===== src/rtl/rotator_pkg.sv =====
// Shared encodings for the parameterised bit rotator: operation modes,
// direction constants and the controller state type.
package rotator_pkg;

  typedef enum logic [1:0] {
    MODE_ROT     = 2'b00,
    MODE_LSH     = 2'b01,
    MODE_ASH     = 2'b10,
    MODE_ROT_ALT = 2'b11
  } mode_e;

  localparam logic DIR_LEFT  = 1'b0;
  localparam logic DIR_RIGHT = 1'b1;

  typedef enum logic {
    ST_IDLE = 1'b0,
    ST_RUN  = 1'b1
  } state_e;

  // Shift modes saturate their step count at WIDTH; rotates wrap modulo WIDTH.
  function automatic logic is_shift(mode_e m);
    return (m == MODE_LSH) || (m == MODE_ASH);
  endfunction

endpackage


===== src/rtl/rot_step.sv =====
// One-position move of a WIDTH-bit word: rotate, logical shift or
// arithmetic shift, left or right. Purely combinational.
module rot_step
  import rotator_pkg::*;
#(
  parameter int WIDTH = 8
) (
  input  logic [WIDTH-1:0] data_i,
  input  mode_e            mode_i,
  input  logic             dir_i,
  output logic [WIDTH-1:0] data_o
);

  logic fill_lsb;
  logic fill_msb;

  // Pick the bit entering the vacated end, then assemble the moved word.
  always_comb begin
    fill_lsb = 1'b0;
    fill_msb = 1'b0;
    unique case (mode_i)
      MODE_ROT, MODE_ROT_ALT: begin
        fill_lsb = data_i[WIDTH-1];
        fill_msb = data_i[0];
      end
      MODE_LSH: begin
        fill_lsb = 1'b0;
        fill_msb = 1'b0;
      end
      MODE_ASH: begin
        // Left arithmetic shift is the same as a logical left shift.
        fill_lsb = 1'b0;
        fill_msb = data_i[WIDTH-1];
      end
      default: begin
        fill_lsb = 1'b0;
        fill_msb = 1'b0;
      end
    endcase

    if (dir_i == DIR_LEFT) begin
      data_o = {data_i[WIDTH-2:0], fill_lsb};
    end else begin
      data_o = {fill_msb, data_i[WIDTH-1:1]};
    end
  end

endmodule


===== src/rtl/param_bit_rotator.sv =====
// Multi-cycle bit rotator/shifter: accepts an operand in IDLE, moves it one
// position per clock in RUN, then publishes the result with a one-cycle done.
module param_bit_rotator
  import rotator_pkg::*;
#(
  parameter int WIDTH = 8,
  parameter int AW    = $clog2(WIDTH) + 1
) (
  input  logic             clk,
  input  logic             reset,
  input  logic             start,
  input  logic [WIDTH-1:0] data_in,
  input  logic [AW-1:0]    amount,
  input  logic             rotate_dir,
  input  logic [1:0]       mode,
  output logic             in_ready,
  output logic             busy,
  output logic             done,
  output logic [WIDTH-1:0] data_out
);

  localparam logic [AW-1:0] WIDTH_A = AW'(WIDTH);

  state_e           state_q;
  state_e           state_d;
  logic [WIDTH-1:0] work_q;
  logic [AW-1:0]    cnt_q;
  logic [AW-1:0]    steps_d;
  logic             dir_q;
  mode_e            mode_q;
  mode_e            mode_in;
  logic [WIDTH-1:0] data_out_q;
  logic             done_q;
  logic [WIDTH-1:0] step_out;
  logic             accept;

  assign mode_in = mode_e'(mode);
  assign accept  = (state_q == ST_IDLE) && start;

  // Step count for the incoming request: shifts saturate at WIDTH, rotates wrap.
  always_comb begin
    steps_d = '0;
    if (is_shift(mode_in)) begin
      steps_d = (amount > WIDTH_A) ? WIDTH_A : amount;
    end else begin
      steps_d = amount % WIDTH_A;
    end
  end

  rot_step #(
    .WIDTH(WIDTH)
  ) u_step (
    .data_i(work_q),
    .mode_i(mode_q),
    .dir_i (dir_q),
    .data_o(step_out)
  );

  // Controller state register.
  always_ff @(posedge clk or posedge reset) begin
    if (reset) begin
      state_q <= ST_IDLE;
    end else begin
      state_q <= state_d;
    end
  end

  // Next-state logic: leave IDLE on start, leave RUN once the counter is spent.
  always_comb begin
    state_d = state_q;
    unique case (state_q)
      ST_IDLE: if (start) state_d = ST_RUN;
      ST_RUN:  if (cnt_q == '0) state_d = ST_IDLE;
      default: state_d = ST_IDLE;
    endcase
  end

  // Handshake outputs decoded from the current state.
  always_comb begin
    in_ready = (state_q == ST_IDLE);
    busy     = (state_q == ST_RUN);
  end

  // Working register, step counter, latched controls and the published result.
  always_ff @(posedge clk or posedge reset) begin
    if (reset) begin
      work_q     <= '0;
      cnt_q      <= '0;
      dir_q      <= DIR_LEFT;
      mode_q     <= MODE_ROT;
      data_out_q <= '0;
      done_q     <= 1'b0;
    end else begin
      done_q <= 1'b0;
      if (accept) begin
        work_q <= data_in;
        cnt_q  <= steps_d;
        dir_q  <= rotate_dir;
        mode_q <= mode_in;
      end else if (state_q == ST_RUN) begin
        if (cnt_q != '0) begin
          work_q <= step_out;
          cnt_q  <= cnt_q - AW'(1);
        end else begin
          data_out_q <= work_q;
          done_q     <= 1'b1;
        end
      end
    end
  end

  assign done     = done_q;
  assign data_out = data_out_q;

endmodule


===== config.mk =====
export PLATFORM = asap7
export DESIGN_NAME = param_bit_rotator
export DESIGN_NICKNAME = d
export VERILOG_FILES = /design/src/rtl/rotator_pkg.sv /design/src/rtl/rot_step.sv /design/src/rtl/param_bit_rotator.sv
export SDC_FILE = /design/constraint.sdc
export NUM_CORES = 1
export LEC_CHECK = 0
export ABC_CLOCK_PERIOD_IN_PS = 360
export BUFFER_PORTS_ARGS = -buffer_cell BUFx2_ASAP7_75t_R
export CAP_MARGIN = 40
export CORE_UTILIZATION = 60
export CORNER = BC
export CTS_CLUSTER_DIAMETER = 5
export DETAILED_ROUTE_END_ITERATION = 12
export PLACE_DENSITY = 0.86
export RECOVER_POWER = 100
export SYNTH_ARGS = -nofsm -noshare
export SYNTH_HDL_FRONTEND = slang
export SYNTH_SLANG_ARGS = --single-unit

===== constraint.sdc =====
# times in ps, capacitances in fF
create_clock -name clk -period 360 [get_ports clk]
set_input_delay 18 -clock clk [delete_from_list [all_inputs] [get_ports clk]]
set_output_delay 18 -clock clk [all_outputs]
set_load 1 [all_outputs]

# Word-level counts from Yosys, hierarchy flattened
# Cells that the tools add are included.
[word_totals]
ff_bits = 25
inputBits = 18
out_inout_bits = 11
elab_cells = 48
[classes]
add_sub_neg = 1
order_cmp = 1
n_eq_ne = 6
muxes = 17
bitwise = 3
n_reduce_logical = 12
[ops]
columns = ["op", "n"]
rows = [
  ["two-way mux 8 bit", 4],
  ["two-way mux 4 bit", 5],
  ["equality test 2 bit, second input constant", 3],
  ["case mux 1 bit (2 select lines)", 3],
  ["AND reduction 3 bit", 2],
  ["two-way mux 1 bit", 5],
  ["equality test 2 x 1 -> 1 bit, second input constant", 2],
  ["greater-than comparator 4 bit, second input constant", 1],
  ["zero test 4 bit", 1],
  ["nonzero test 2 bit", 2],
  ["nonzero test 4 bit", 1],
  ["OR reduction 2 bit", 2],
  ["subtractor 4 x 1 -> 4 bit, second input constant", 1],
  ["!= test 3 bit, second input constant", 1],
  ["NOT 1 bit", 3],
  ["zero test 2 bit", 1],
  ["AND reduction 2 bit", 1],
  ["logical AND 1 bit", 1],
  ["logical OR 1 bit", 1],
]

# Logic depth before layout (Yosys ltp)
# Gate-level depths: netlist of run 1.
[depth]
word_depth = 7
ltp_mapped = 6
depth_no_buf = 5

# By module
# A second synthesis of run 1 with hierarchy kept.
[unflattened]
cells_unflattened = 157
hier_area_um2 = 21.112
[by_module_without_submodules]
columns = ["module", "n_inst", "cells_per_inst", "area_each_um2", "seq_area_each_um2"]
rows = [
  ["param_bit_rotator", 1, 134, 18.823, 9.477],
  ["rot_step", 1, 23, 2.289, 0.000],
]

# Least setup slack after synthesis of run 1
# Ideal clock, no wire load.
[synth_timing]
path_type = "reg-to-reg"
startpoint = "reg state_q, in the netlist busy"
endpoint = "reg work_q[7]"
setup_time_ps = 14.6
arrival_ps = 155.7
t_required_ps = 345.4
setup_slack_ps = 189.7
stages_incl_launch_ff = 5
path_buffers = 1
path_cell_list = "DFFASRHQNx1 BUFx2 NAND2x1 AND5x1 AO21x2"
[synth_via]
elab_chain_len = 4
word_cells_on_any_way = 7
classes_between = "1 x eq/ne; 1 x mux; 1 x bitwise; 4 x reduce/logical"
[synth_lines]
columns = ["item", "line", "text"]
rows = [
  ["start: declaration", "param_bit_rotator.sv:24", "state_e state_q;"],
  ["start signal: assignment", "param_bit_rotator.sv:64", "state_q <= state_d;"],
  ["NOT 1 bit", "--", ""],
  ["logical AND 1 bit", "param_bit_rotator.sv:38", "assign accept = (state_q == ST_IDLE) && start;"],
  ["!= test 3 bit (no source line) / nonzero test 2 bit (equally long branches)", "--", ""],
  ["AND reduction 3 bit (no source line)", "--", ""],
  ["end signal: assignment", "param_bit_rotator.sv:96", "work_q <= data_in;"],
  ["end signal: assignment", "param_bit_rotator.sv:102", "work_q <= step_out;"],
  ["end: declaration", "param_bit_rotator.sv:26", "logic [WIDTH-1:0] work_q;"],
]
# Several ways; a longest one is shown, not always the timed one.
# A chain may end at the register's enable or synchronous reset.

# Worst setup path after layout of run 1
[layout_timing]
startpoint = "reg state_q, in the netlist busy"
endpoint = "reg cnt_q[1]"
[layout_via]
elab_chain_len = 4
word_cells_on_any_way = 6
classes_between = "1 x mux; 1 x bitwise; 4 x reduce/logical"
[layout_lines]
columns = ["item", "line", "text"]
rows = [
  ["NOT 1 bit", "--", ""],
  ["logical AND 1 bit", "param_bit_rotator.sv:38", ""],
  ["nonzero test 2 bit (no source line)", "--", ""],
  ["AND reduction 2 bit (no source line)", "--", ""],
  ["end signal: assignment", "param_bit_rotator.sv:97", "cnt_q <= steps_d;"],
  ["end signal: assignment", "param_bit_rotator.sv:103", "cnt_q <= cnt_q - AW'(1);"],
  ["end: declaration", "param_bit_rotator.sv:27", "logic [AW-1:0] cnt_q;"],
]
# Several ways; a longest one is shown, not always the timed one.

==> results of run 1 <==
worst max path at each step:
stage,from,end,slack (ps),cells after the start
finish,busy,cnt_q[1],97,5
detailed placement,busy,work_q[7],153,4
floorplan,busy,work_q[7],190,4
global placement,busy,work_q[7],157,4
CTS,busy,work_q[7],148,4
global route,busy,cnt_q[2],85,5
timing repair:
| item | CTS | global route |
|---|---|---|
| hold buffers | 3 | 0 |
| setup buffers | 0 | 0 |
| endpoints found under the hold margin | 3 | 0 |
| endpoints found under the setup margin | 0 | 0 |
worst min-delay path, stage by stage:
cell and delay, ps:
BUFx2_ASAP7_75t_R 10, AO221x1_ASAP7_75t_R 15, OA21x2_ASAP7_75t_R 12
per-layer routing:
metal  global-route usage  up-vias
M1                      -      566
M2                  0.179      796
M3                  0.163      127
M4                 0.0299       19
M5                 0.0252        0
M6                      0        0
M7                      0        -
synthesized netlist by cell type, drive strengths merged (4+ instances only):
library cell / n / area (um2)
DFFASRHQN: 25 / 9.48
INV: 25 / 1.17
OA21: 21 / 2.14
NAND2: 18 / 1.63
OR4: 8 / 0.816
AND3: 7 / 0.627
BUF: 7 / 0.802
OA211: 6 / 0.700
AND2: 4 / 0.408
AO32: 4 / 0.467
area by class of cell:
cell class | instances | area [um2]
sequential | 25 | 9.48
timing repair buffer | 31 | 2.26
tie | 25 | 1.09
tap | 42 | 1.22
fill | 176 | 8.62
inverter | 25 | 1.09
clock buffer | 4 | 0.292
multi-input combinational | 86 | 9.01
registers in the layout, indices dropped and copies added, names as in the netlist:
| register | cells |
|---|---|
| busy | 1 |
| cnt_q | 4 |
| data_out | 8 |
| dir_q | 1 |
| done | 1 |
| mode_q | 2 |
| work_q | 8 |
power breakdown:
part	switching, mW	internal (mW)	total [mW]
Combinational	0.135	0.192	0.327
Clock	0.0307	0.0150	0.0457
Sequential	0.0551	0.186	0.241
cells by family after synthesis:
group,Yosys count,share of synthesized area
and+or+nand+nor,46,0.223
xor gates and xnor gates,2,0.0156
buffers and inverters,32,0.0955
DFF,25,0.460
other,1,0.00212
AOI/OAI and AO/OA,38,0.204
==> reports/metrics.yaml, run 1 <==
die:
  die-area_um2: 61.8
  ios: 29
  y_dimension_of_the_die_um: 7.86
  die_x_um: 7.86
  core-area_um2: 33.1
  initial_core_util: 0.623
  row_count: 21
layout:
  final_cell_mix: "BUFx2_ASAP7_75t_R, INVx1_ASAP7_75t_R, DFFASRHQNx1_ASAP7_75t_R, TIEHIx1_ASAP7_75t_R, OA21x2_ASAP7_75t_R"
  final_common_cell: "BUFx2_ASAP7_75t_R"
  fraction_of_layout_instances_using_a_drive_strength_above_1: 0.372
  finish.cell_count_without_fillers: 238
  post-route-cell-area_um2: 24.5
  post-route-util: 0.739
  antennaDiodeCount: 0
  final_nets: 215
  layout-area-overhead-vs-synth_pct: 18.6
sta:
  rsz0062_at_grt: "no"
  number_of_max_slew_violations_in_the_final_report: 0
  worst_slew_pin_slew_ps: 151
  timing.clock.skew_ps: 3.56
  setup_total_negative_slack_ps: 0
  hold_ws_ps: 4.42
  report.final.hold_viol_count: 0
  final.min_clock_period_ps: 263
  clock.fmax_mhz: 3800
  finalCritPeriodShare: 0.731
  slew_headroom: 0.529
  final_setup_vio_count: 0
  postLayoutSetupSlackWorst_ps: 96.8
critical_path:
  critical_path.most_common_cell: "INVx1_ASAP7_75t_R"
  critPathKind: "reg -> reg"
  cpLargestDelayFamily: "buffers and inverters"
  slowest_stage: "DFFASRHQNx1_ASAP7_75t_R"
  cpPeakStageDelay_ps: 78
  timing.critical_path.buf_inv: 2
  crit_arrival_ps: 297
  worst-path-max-fanout: 26
  endpoint_kind: "flip-flop"
  critical_path.cell_chain: "INVx1, NAND3x2, INVx1, OR3x1, AO32x1"
  reg2regPathDepth: 5
  critical_path.reg2reg.endpoint: "cnt_q[1]"
  crit-reg2reg-launch: "busy"
  timing.critical_path.required_ps: 394
  critPathLaunchType: "flip-flop"
  reg2reg_setup_slack_ps: 97
yosys:
  synth-seq-area-share: 0.460
  synth.lib_cells_used.distinct: 33
  synth.avg_cell_area_um2: 0.143
  postSynthCellCount: 144
  syn_area_um2: 20.6
  yosys_warnings: 1
  post_synthesis_register_bit_count: 25
  asyncSetResetFlopFracSynth: 1.00
  ys_dominant_reg_cell: "DFFASRHQNx1_ASAP7_75t_R"
clocking:
  clock_sinks: 25
  postCtsResizedCells: 0
  cts_tree: "built"
  root_buffer: "BUFx2_ASAP7_75t_R"
  ctsLongestPathBuffers: 2
  cts_inserted_buffers: 3
  worst_skew_pair.late_latency_ps: 36
  cts.clk_slew.worst_paths_ps: 30
  htree_num_levels: 1
detailed_routing:
  drt_drc_violations_left: 0
  detail_route.first_pass.iterations: 3
  wl_m4_um: 46
  drtIter0Drc: 48
  drt_wl_total_um: 372
  dr_total_vias: 1508
  route.antenna.remaining_nets: 0
  viasPerCell: 6.34
  m3WireLength_um: 193
  topRoutingLayerUsed: "M5"
  routedWlPerCell_um: 1.56
  m2_length_um: 114
grt:
  grt_first_pass_wirelength_um: 636
  grt_use_total: 0.0807
  grt_start_max_net_pins: 27
  aggregate_global_routing_overflow: 0
  grt_pass1_vias: 1425
min_path:
  holdPathEnd: "cnt_q[0]"
  startpoint_of_the_worst_hold_path: "amount[0]"
  whs_path_depth: 3
  timing.hold.worst.class: "in -> reg"
power_and_ir_drop:
  powerDensity_nw_per_um2: 25100
  fin_total_pwr_mw: 0.614
  p_leak_nw: 11.8
  vdd_drop_max_mv: 13.6
placement:
  dpl_worst_slack_ps: 153
  gpl.final_weighted_congestion: 0.480
  dpl-instance-area_um2: 24.1
  post-place-cells: 231
  dp_hpwl_um: 274
  buffer_ports.inserted: 28
run_status:
  result_of_the_run: "complete, no violations"
flow_run:
  maxCapViolCount: 0
Note: power is estimated with default switching activity, not from simulation.
==> run 2, diff against run 1 <==
--- a/config.mk
+++ b/config.mk
@@ -5,14 +5,14 @@
 export SDC_FILE = /design/constraint.sdc
 export NUM_CORES = 1
 export LEC_CHECK = 0
-export ABC_CLOCK_PERIOD_IN_PS = 360
+export ABC_CLOCK_PERIOD_IN_PS = 275
 export BUFFER_PORTS_ARGS = -buffer_cell BUFx2_ASAP7_75t_R
 export CAP_MARGIN = 40
-export CORE_UTILIZATION = 60
+export CORE_UTILIZATION = 56
 export CORNER = BC
 export CTS_CLUSTER_DIAMETER = 5
 export DETAILED_ROUTE_END_ITERATION = 12
-export PLACE_DENSITY = 0.86
+export PLACE_DENSITY = 0.81
 export RECOVER_POWER = 100
 export SYNTH_ARGS = -nofsm -noshare
 export SYNTH_HDL_FRONTEND = slang
==> constraint.sdc (replaced) <==
# times in ps, capacitances in fF
create_clock -name clk -period 275 [get_ports clk]
set_input_delay 13.75 -clock clk [delete_from_list [all_inputs] [get_ports clk]]
set_output_delay 13.75 -clock clk [all_outputs]
set_load 1 [all_outputs]
==> run 2 against run 1 <==
Combinational power is 29% higher; largest cell class unchanged; clock-buffer cell count stayed put; total power is 30% higher; critical endpoint unchanged; clock power is 32% higher.
==> reports/metrics.yaml, run 2 (synthesis results as in run 1) <==
power_and_ir_drop:
  power.switching_mw: 0.285  # +29%
  vdd_drop_max_mv: 8.81  # -35%
  clock_power_share: 0.075  # about the same
  p_int_mw: 0.511  # +30%
  powerDensity_nw_per_um2: 32300  # +29%
  sw_frac_of_total: 0.358  # -0.00235
  part_of_the_power_in_combinational_logic: 0.529  # -0.004
  p_leak_nw: 11.9  # +0.57%
  sequentialPowerShare: 0.396  # +0.003
  fin_total_pwr_mw: 0.796  # +30%
die:
  core-area_um2: 35.6  # +7.7%
  y_dimension_of_the_die_um: 8.07  # +2.6%
  row_count: 22  # +4.8%
  die-area_um2: 65.1  # +5.3%
  initial_core_util: 0.579  # -0.0444
  die_x_um: 8.07  # +2.6%
  ios: 29  # unchanged
sta:
  worst_slew_pin_slew_ps: 154  # +2.95 ps
  slew_headroom: 0.519  # -0.00922
  setup_total_negative_slack_ps: 0  # unchanged
  finalCritPeriodShare: 0.851  # +0.120
  number_of_max_slew_violations_in_the_final_report: 0  # unchanged
  hold_ws_ps: 2.29  # -2.13 ps
  final_setup_vio_count: 0  # unchanged
  rsz0062_at_grt: "no"
  clock.fmax_mhz: 4270  # +13%
  timing.clock.skew_ps: 3.06  # -0.499 ps
  report.final.hold_viol_count: 0  # unchanged
  final.min_clock_period_ps: 234  # -29.3 ps
critical_path:
  critical_path.most_common_cell: "AO32x1_ASAP7_75t_R"
  timing.critical_path.required_ps: 309  # -85 ps
  critPathLaunchType: "flip-flop"
  reg2reg_setup_slack_ps: 41  # -56 ps
  crit_start: "busy"
  endpoint_kind: "flip-flop"
  cpPeakStageDelay_ps: 78  # about the same
  crit_arrival_ps: 268  # -29 ps
  critPathKind: "reg -> reg"
  crit_path_end: "cnt_q[1]"
  critical_path.reg2reg.endpoint: "cnt_q[1]"
  reg2regPathDepth: 4  # -1
  worst-path-max-fanout: 19  # -27%
  critical_path.cell_chain: "NAND2x1, AOI21x1, AO32x1, AO32x1"
  crit-reg2reg-launch: "busy"
  slowest_stage: "DFFASRHQNx1_ASAP7_75t_R"
layout:
  fraction_of_layout_instances_using_a_drive_strength_above_1: 0.382  # +0.00946
  final_cell_mix: "BUFx2_ASAP7_75t_R, DFFASRHQNx1_ASAP7_75t_R, TIEHIx1_ASAP7_75t_R, INVx1_ASAP7_75t_R, OA21x2_ASAP7_75t_R"
  final_common_cell: "BUFx2_ASAP7_75t_R"
  layout-area-overhead-vs-synth_pct: 19.5
  final_nets: 218  # +1.4%
  antennaDiodeCount: 0  # unchanged
clocking:
  cts.clk_slew.worst_paths_ps: 30  # about the same
  htree_num_levels: 1  # unchanged
  worst_skew_pair.late_latency_ps: 36  # about the same
  postCtsResizedCells: 0  # unchanged
  cts_inserted_buffers: 3  # unchanged
  cts_tree: "built"
  root_buffer: "BUFx2_ASAP7_75t_R"
  ctsLongestPathBuffers: 2  # unchanged
  postCtsSetupBuffers: 0  # unchanged
  clock_sinks: 25  # unchanged
placement:
  buffer_ports.inserted: 28  # unchanged
  dp_hpwl_um: 263  # -3.9%
  gpl.final_weighted_congestion: 0.508  # +5.9%
min_path:
  timing.hold.worst.class: "in -> reg"
grt:
  grt_start_max_net_pins: 27  # unchanged
  grt_first_pass_wirelength_um: 606  # -4.7%
  aggregate_global_routing_overflow: 0  # unchanged
  grt_use_total: 0.0707  # -0.0100
  grt_pass1_vias: 1443  # +1.3%
detailed_routing:
  drtIter0Drc: 52  # +8.3%
  viasPerCell: 6.27  # -1.0%
  detail_route.first_pass.iterations: 4  # +1
  dr_total_vias: 1524  # +1.1%
  drt_wl_total_um: 370  # -0.54%
  route.antenna.remaining_nets: 0  # unchanged
  drt_drc_violations_left: 0  # unchanged
  routedWlPerCell_um: 1.52  # -2.6%
run_status:
  result_of_the_run: "complete, no violations"
flow_run:
  maxCapViolCount: 0  # unchanged
-- run 2: cell types whose count changed in the layout (fill, tap and decap cells not counted), sizes merged --
cell  previous run  this run
BUF             35        38
-- run 2: power groups by stage --
| stage | sequential (mW) | combinational [mW] | clock, mW |
|---|---|---|---|
| after detailed placement | 0.323 | 0.424 | 0 |
| after global routing | 0.320 | 0.439 | 0.0630 |
| after global placement | 0.321 | 0.418 | 0 |
| after floorplan | 0.296 | 0.404 | 0 |
| after CTS | 0.318 | 0.427 | 0.0607 |
| final | 0.315 | 0.421 | 0.0601 |
-- run 2: cell type report --
class	count	area, um2
timing repair buffer	34	2.48
sequential	25	9.48
tap	44	1.28
inverter	25	1.14
clock buffer	4	0.292
fill	197	11.0
multi-input combinational	86	8.88
tie	25	1.09
-- run 2: metal layers --
| metal | wire length (um) | GRT usage | vias to the layer above |
|---|---|---|---|
| M1 | - | - | 573 |
| M4 | 32 | 0.0227 | 18 |
| M3 | 186 | 0.136 | 96 |
| M5 | 15 | 0.0304 | 0 |
| M7 | 0 | 0 | - |
| M2 | 135 | 0.159 | 837 |
| M6 | 0 | 0 | 0 |
-- run 2: through the flow --
| stage | utilization | worst slack, ps | cell area, um2 | cells |
|---|---|---|---|---|
| 4_1_cts | 0.696 | 63.0 | 24.8 | 241 |
| 6_report | 0.692 | 41.0 | 24.6 | 243 |
| 2_1_floorplan | - | 105 | 21.7 | 168 |
| 5_1_grt | 0.692 | 34.2 | 24.6 | 243 |
| 3_5_place_dp | 0.679 | 66.2 | 24.2 | 233 |
| 3_3_place_gp | 0.679 | 71.5 | 24.2 | 233 |
-- run 2: worst min path at each step --
| stage | start | to | cells past startpoint |
|---|---|---|---|
| 2_1_floorplan | rotate_dir | dir_q | 1 |
| 3_3_place_gp | rotate_dir | dir_q | 2 |
| 3_5_place_dp | rotate_dir | dir_q | 2 |
| 4_1_cts | amount[0] | cnt_q[0] | 3 |
| 5_1_grt | mode[1] | mode_q[1] | 3 |
| 6_report | amount[2] | cnt_q[2] | 3 |
-- run 2: critical path: cells and delay by family (launching register included) --
| family | cells | cell delay [ps] |
|---|---|---|
| compound gates | 3 | 83 |
| flops | 1 | 78 |
| simple gates | 1 | 67 |
-- run 2: what timing repair did --
| item | CTS | global route |
|---|---|---|
| hold buffers | 4 | 2 |
| endpoints found under the setup margin | 0 | 0 |
| hold endpoints to repair | 3 | 2 |
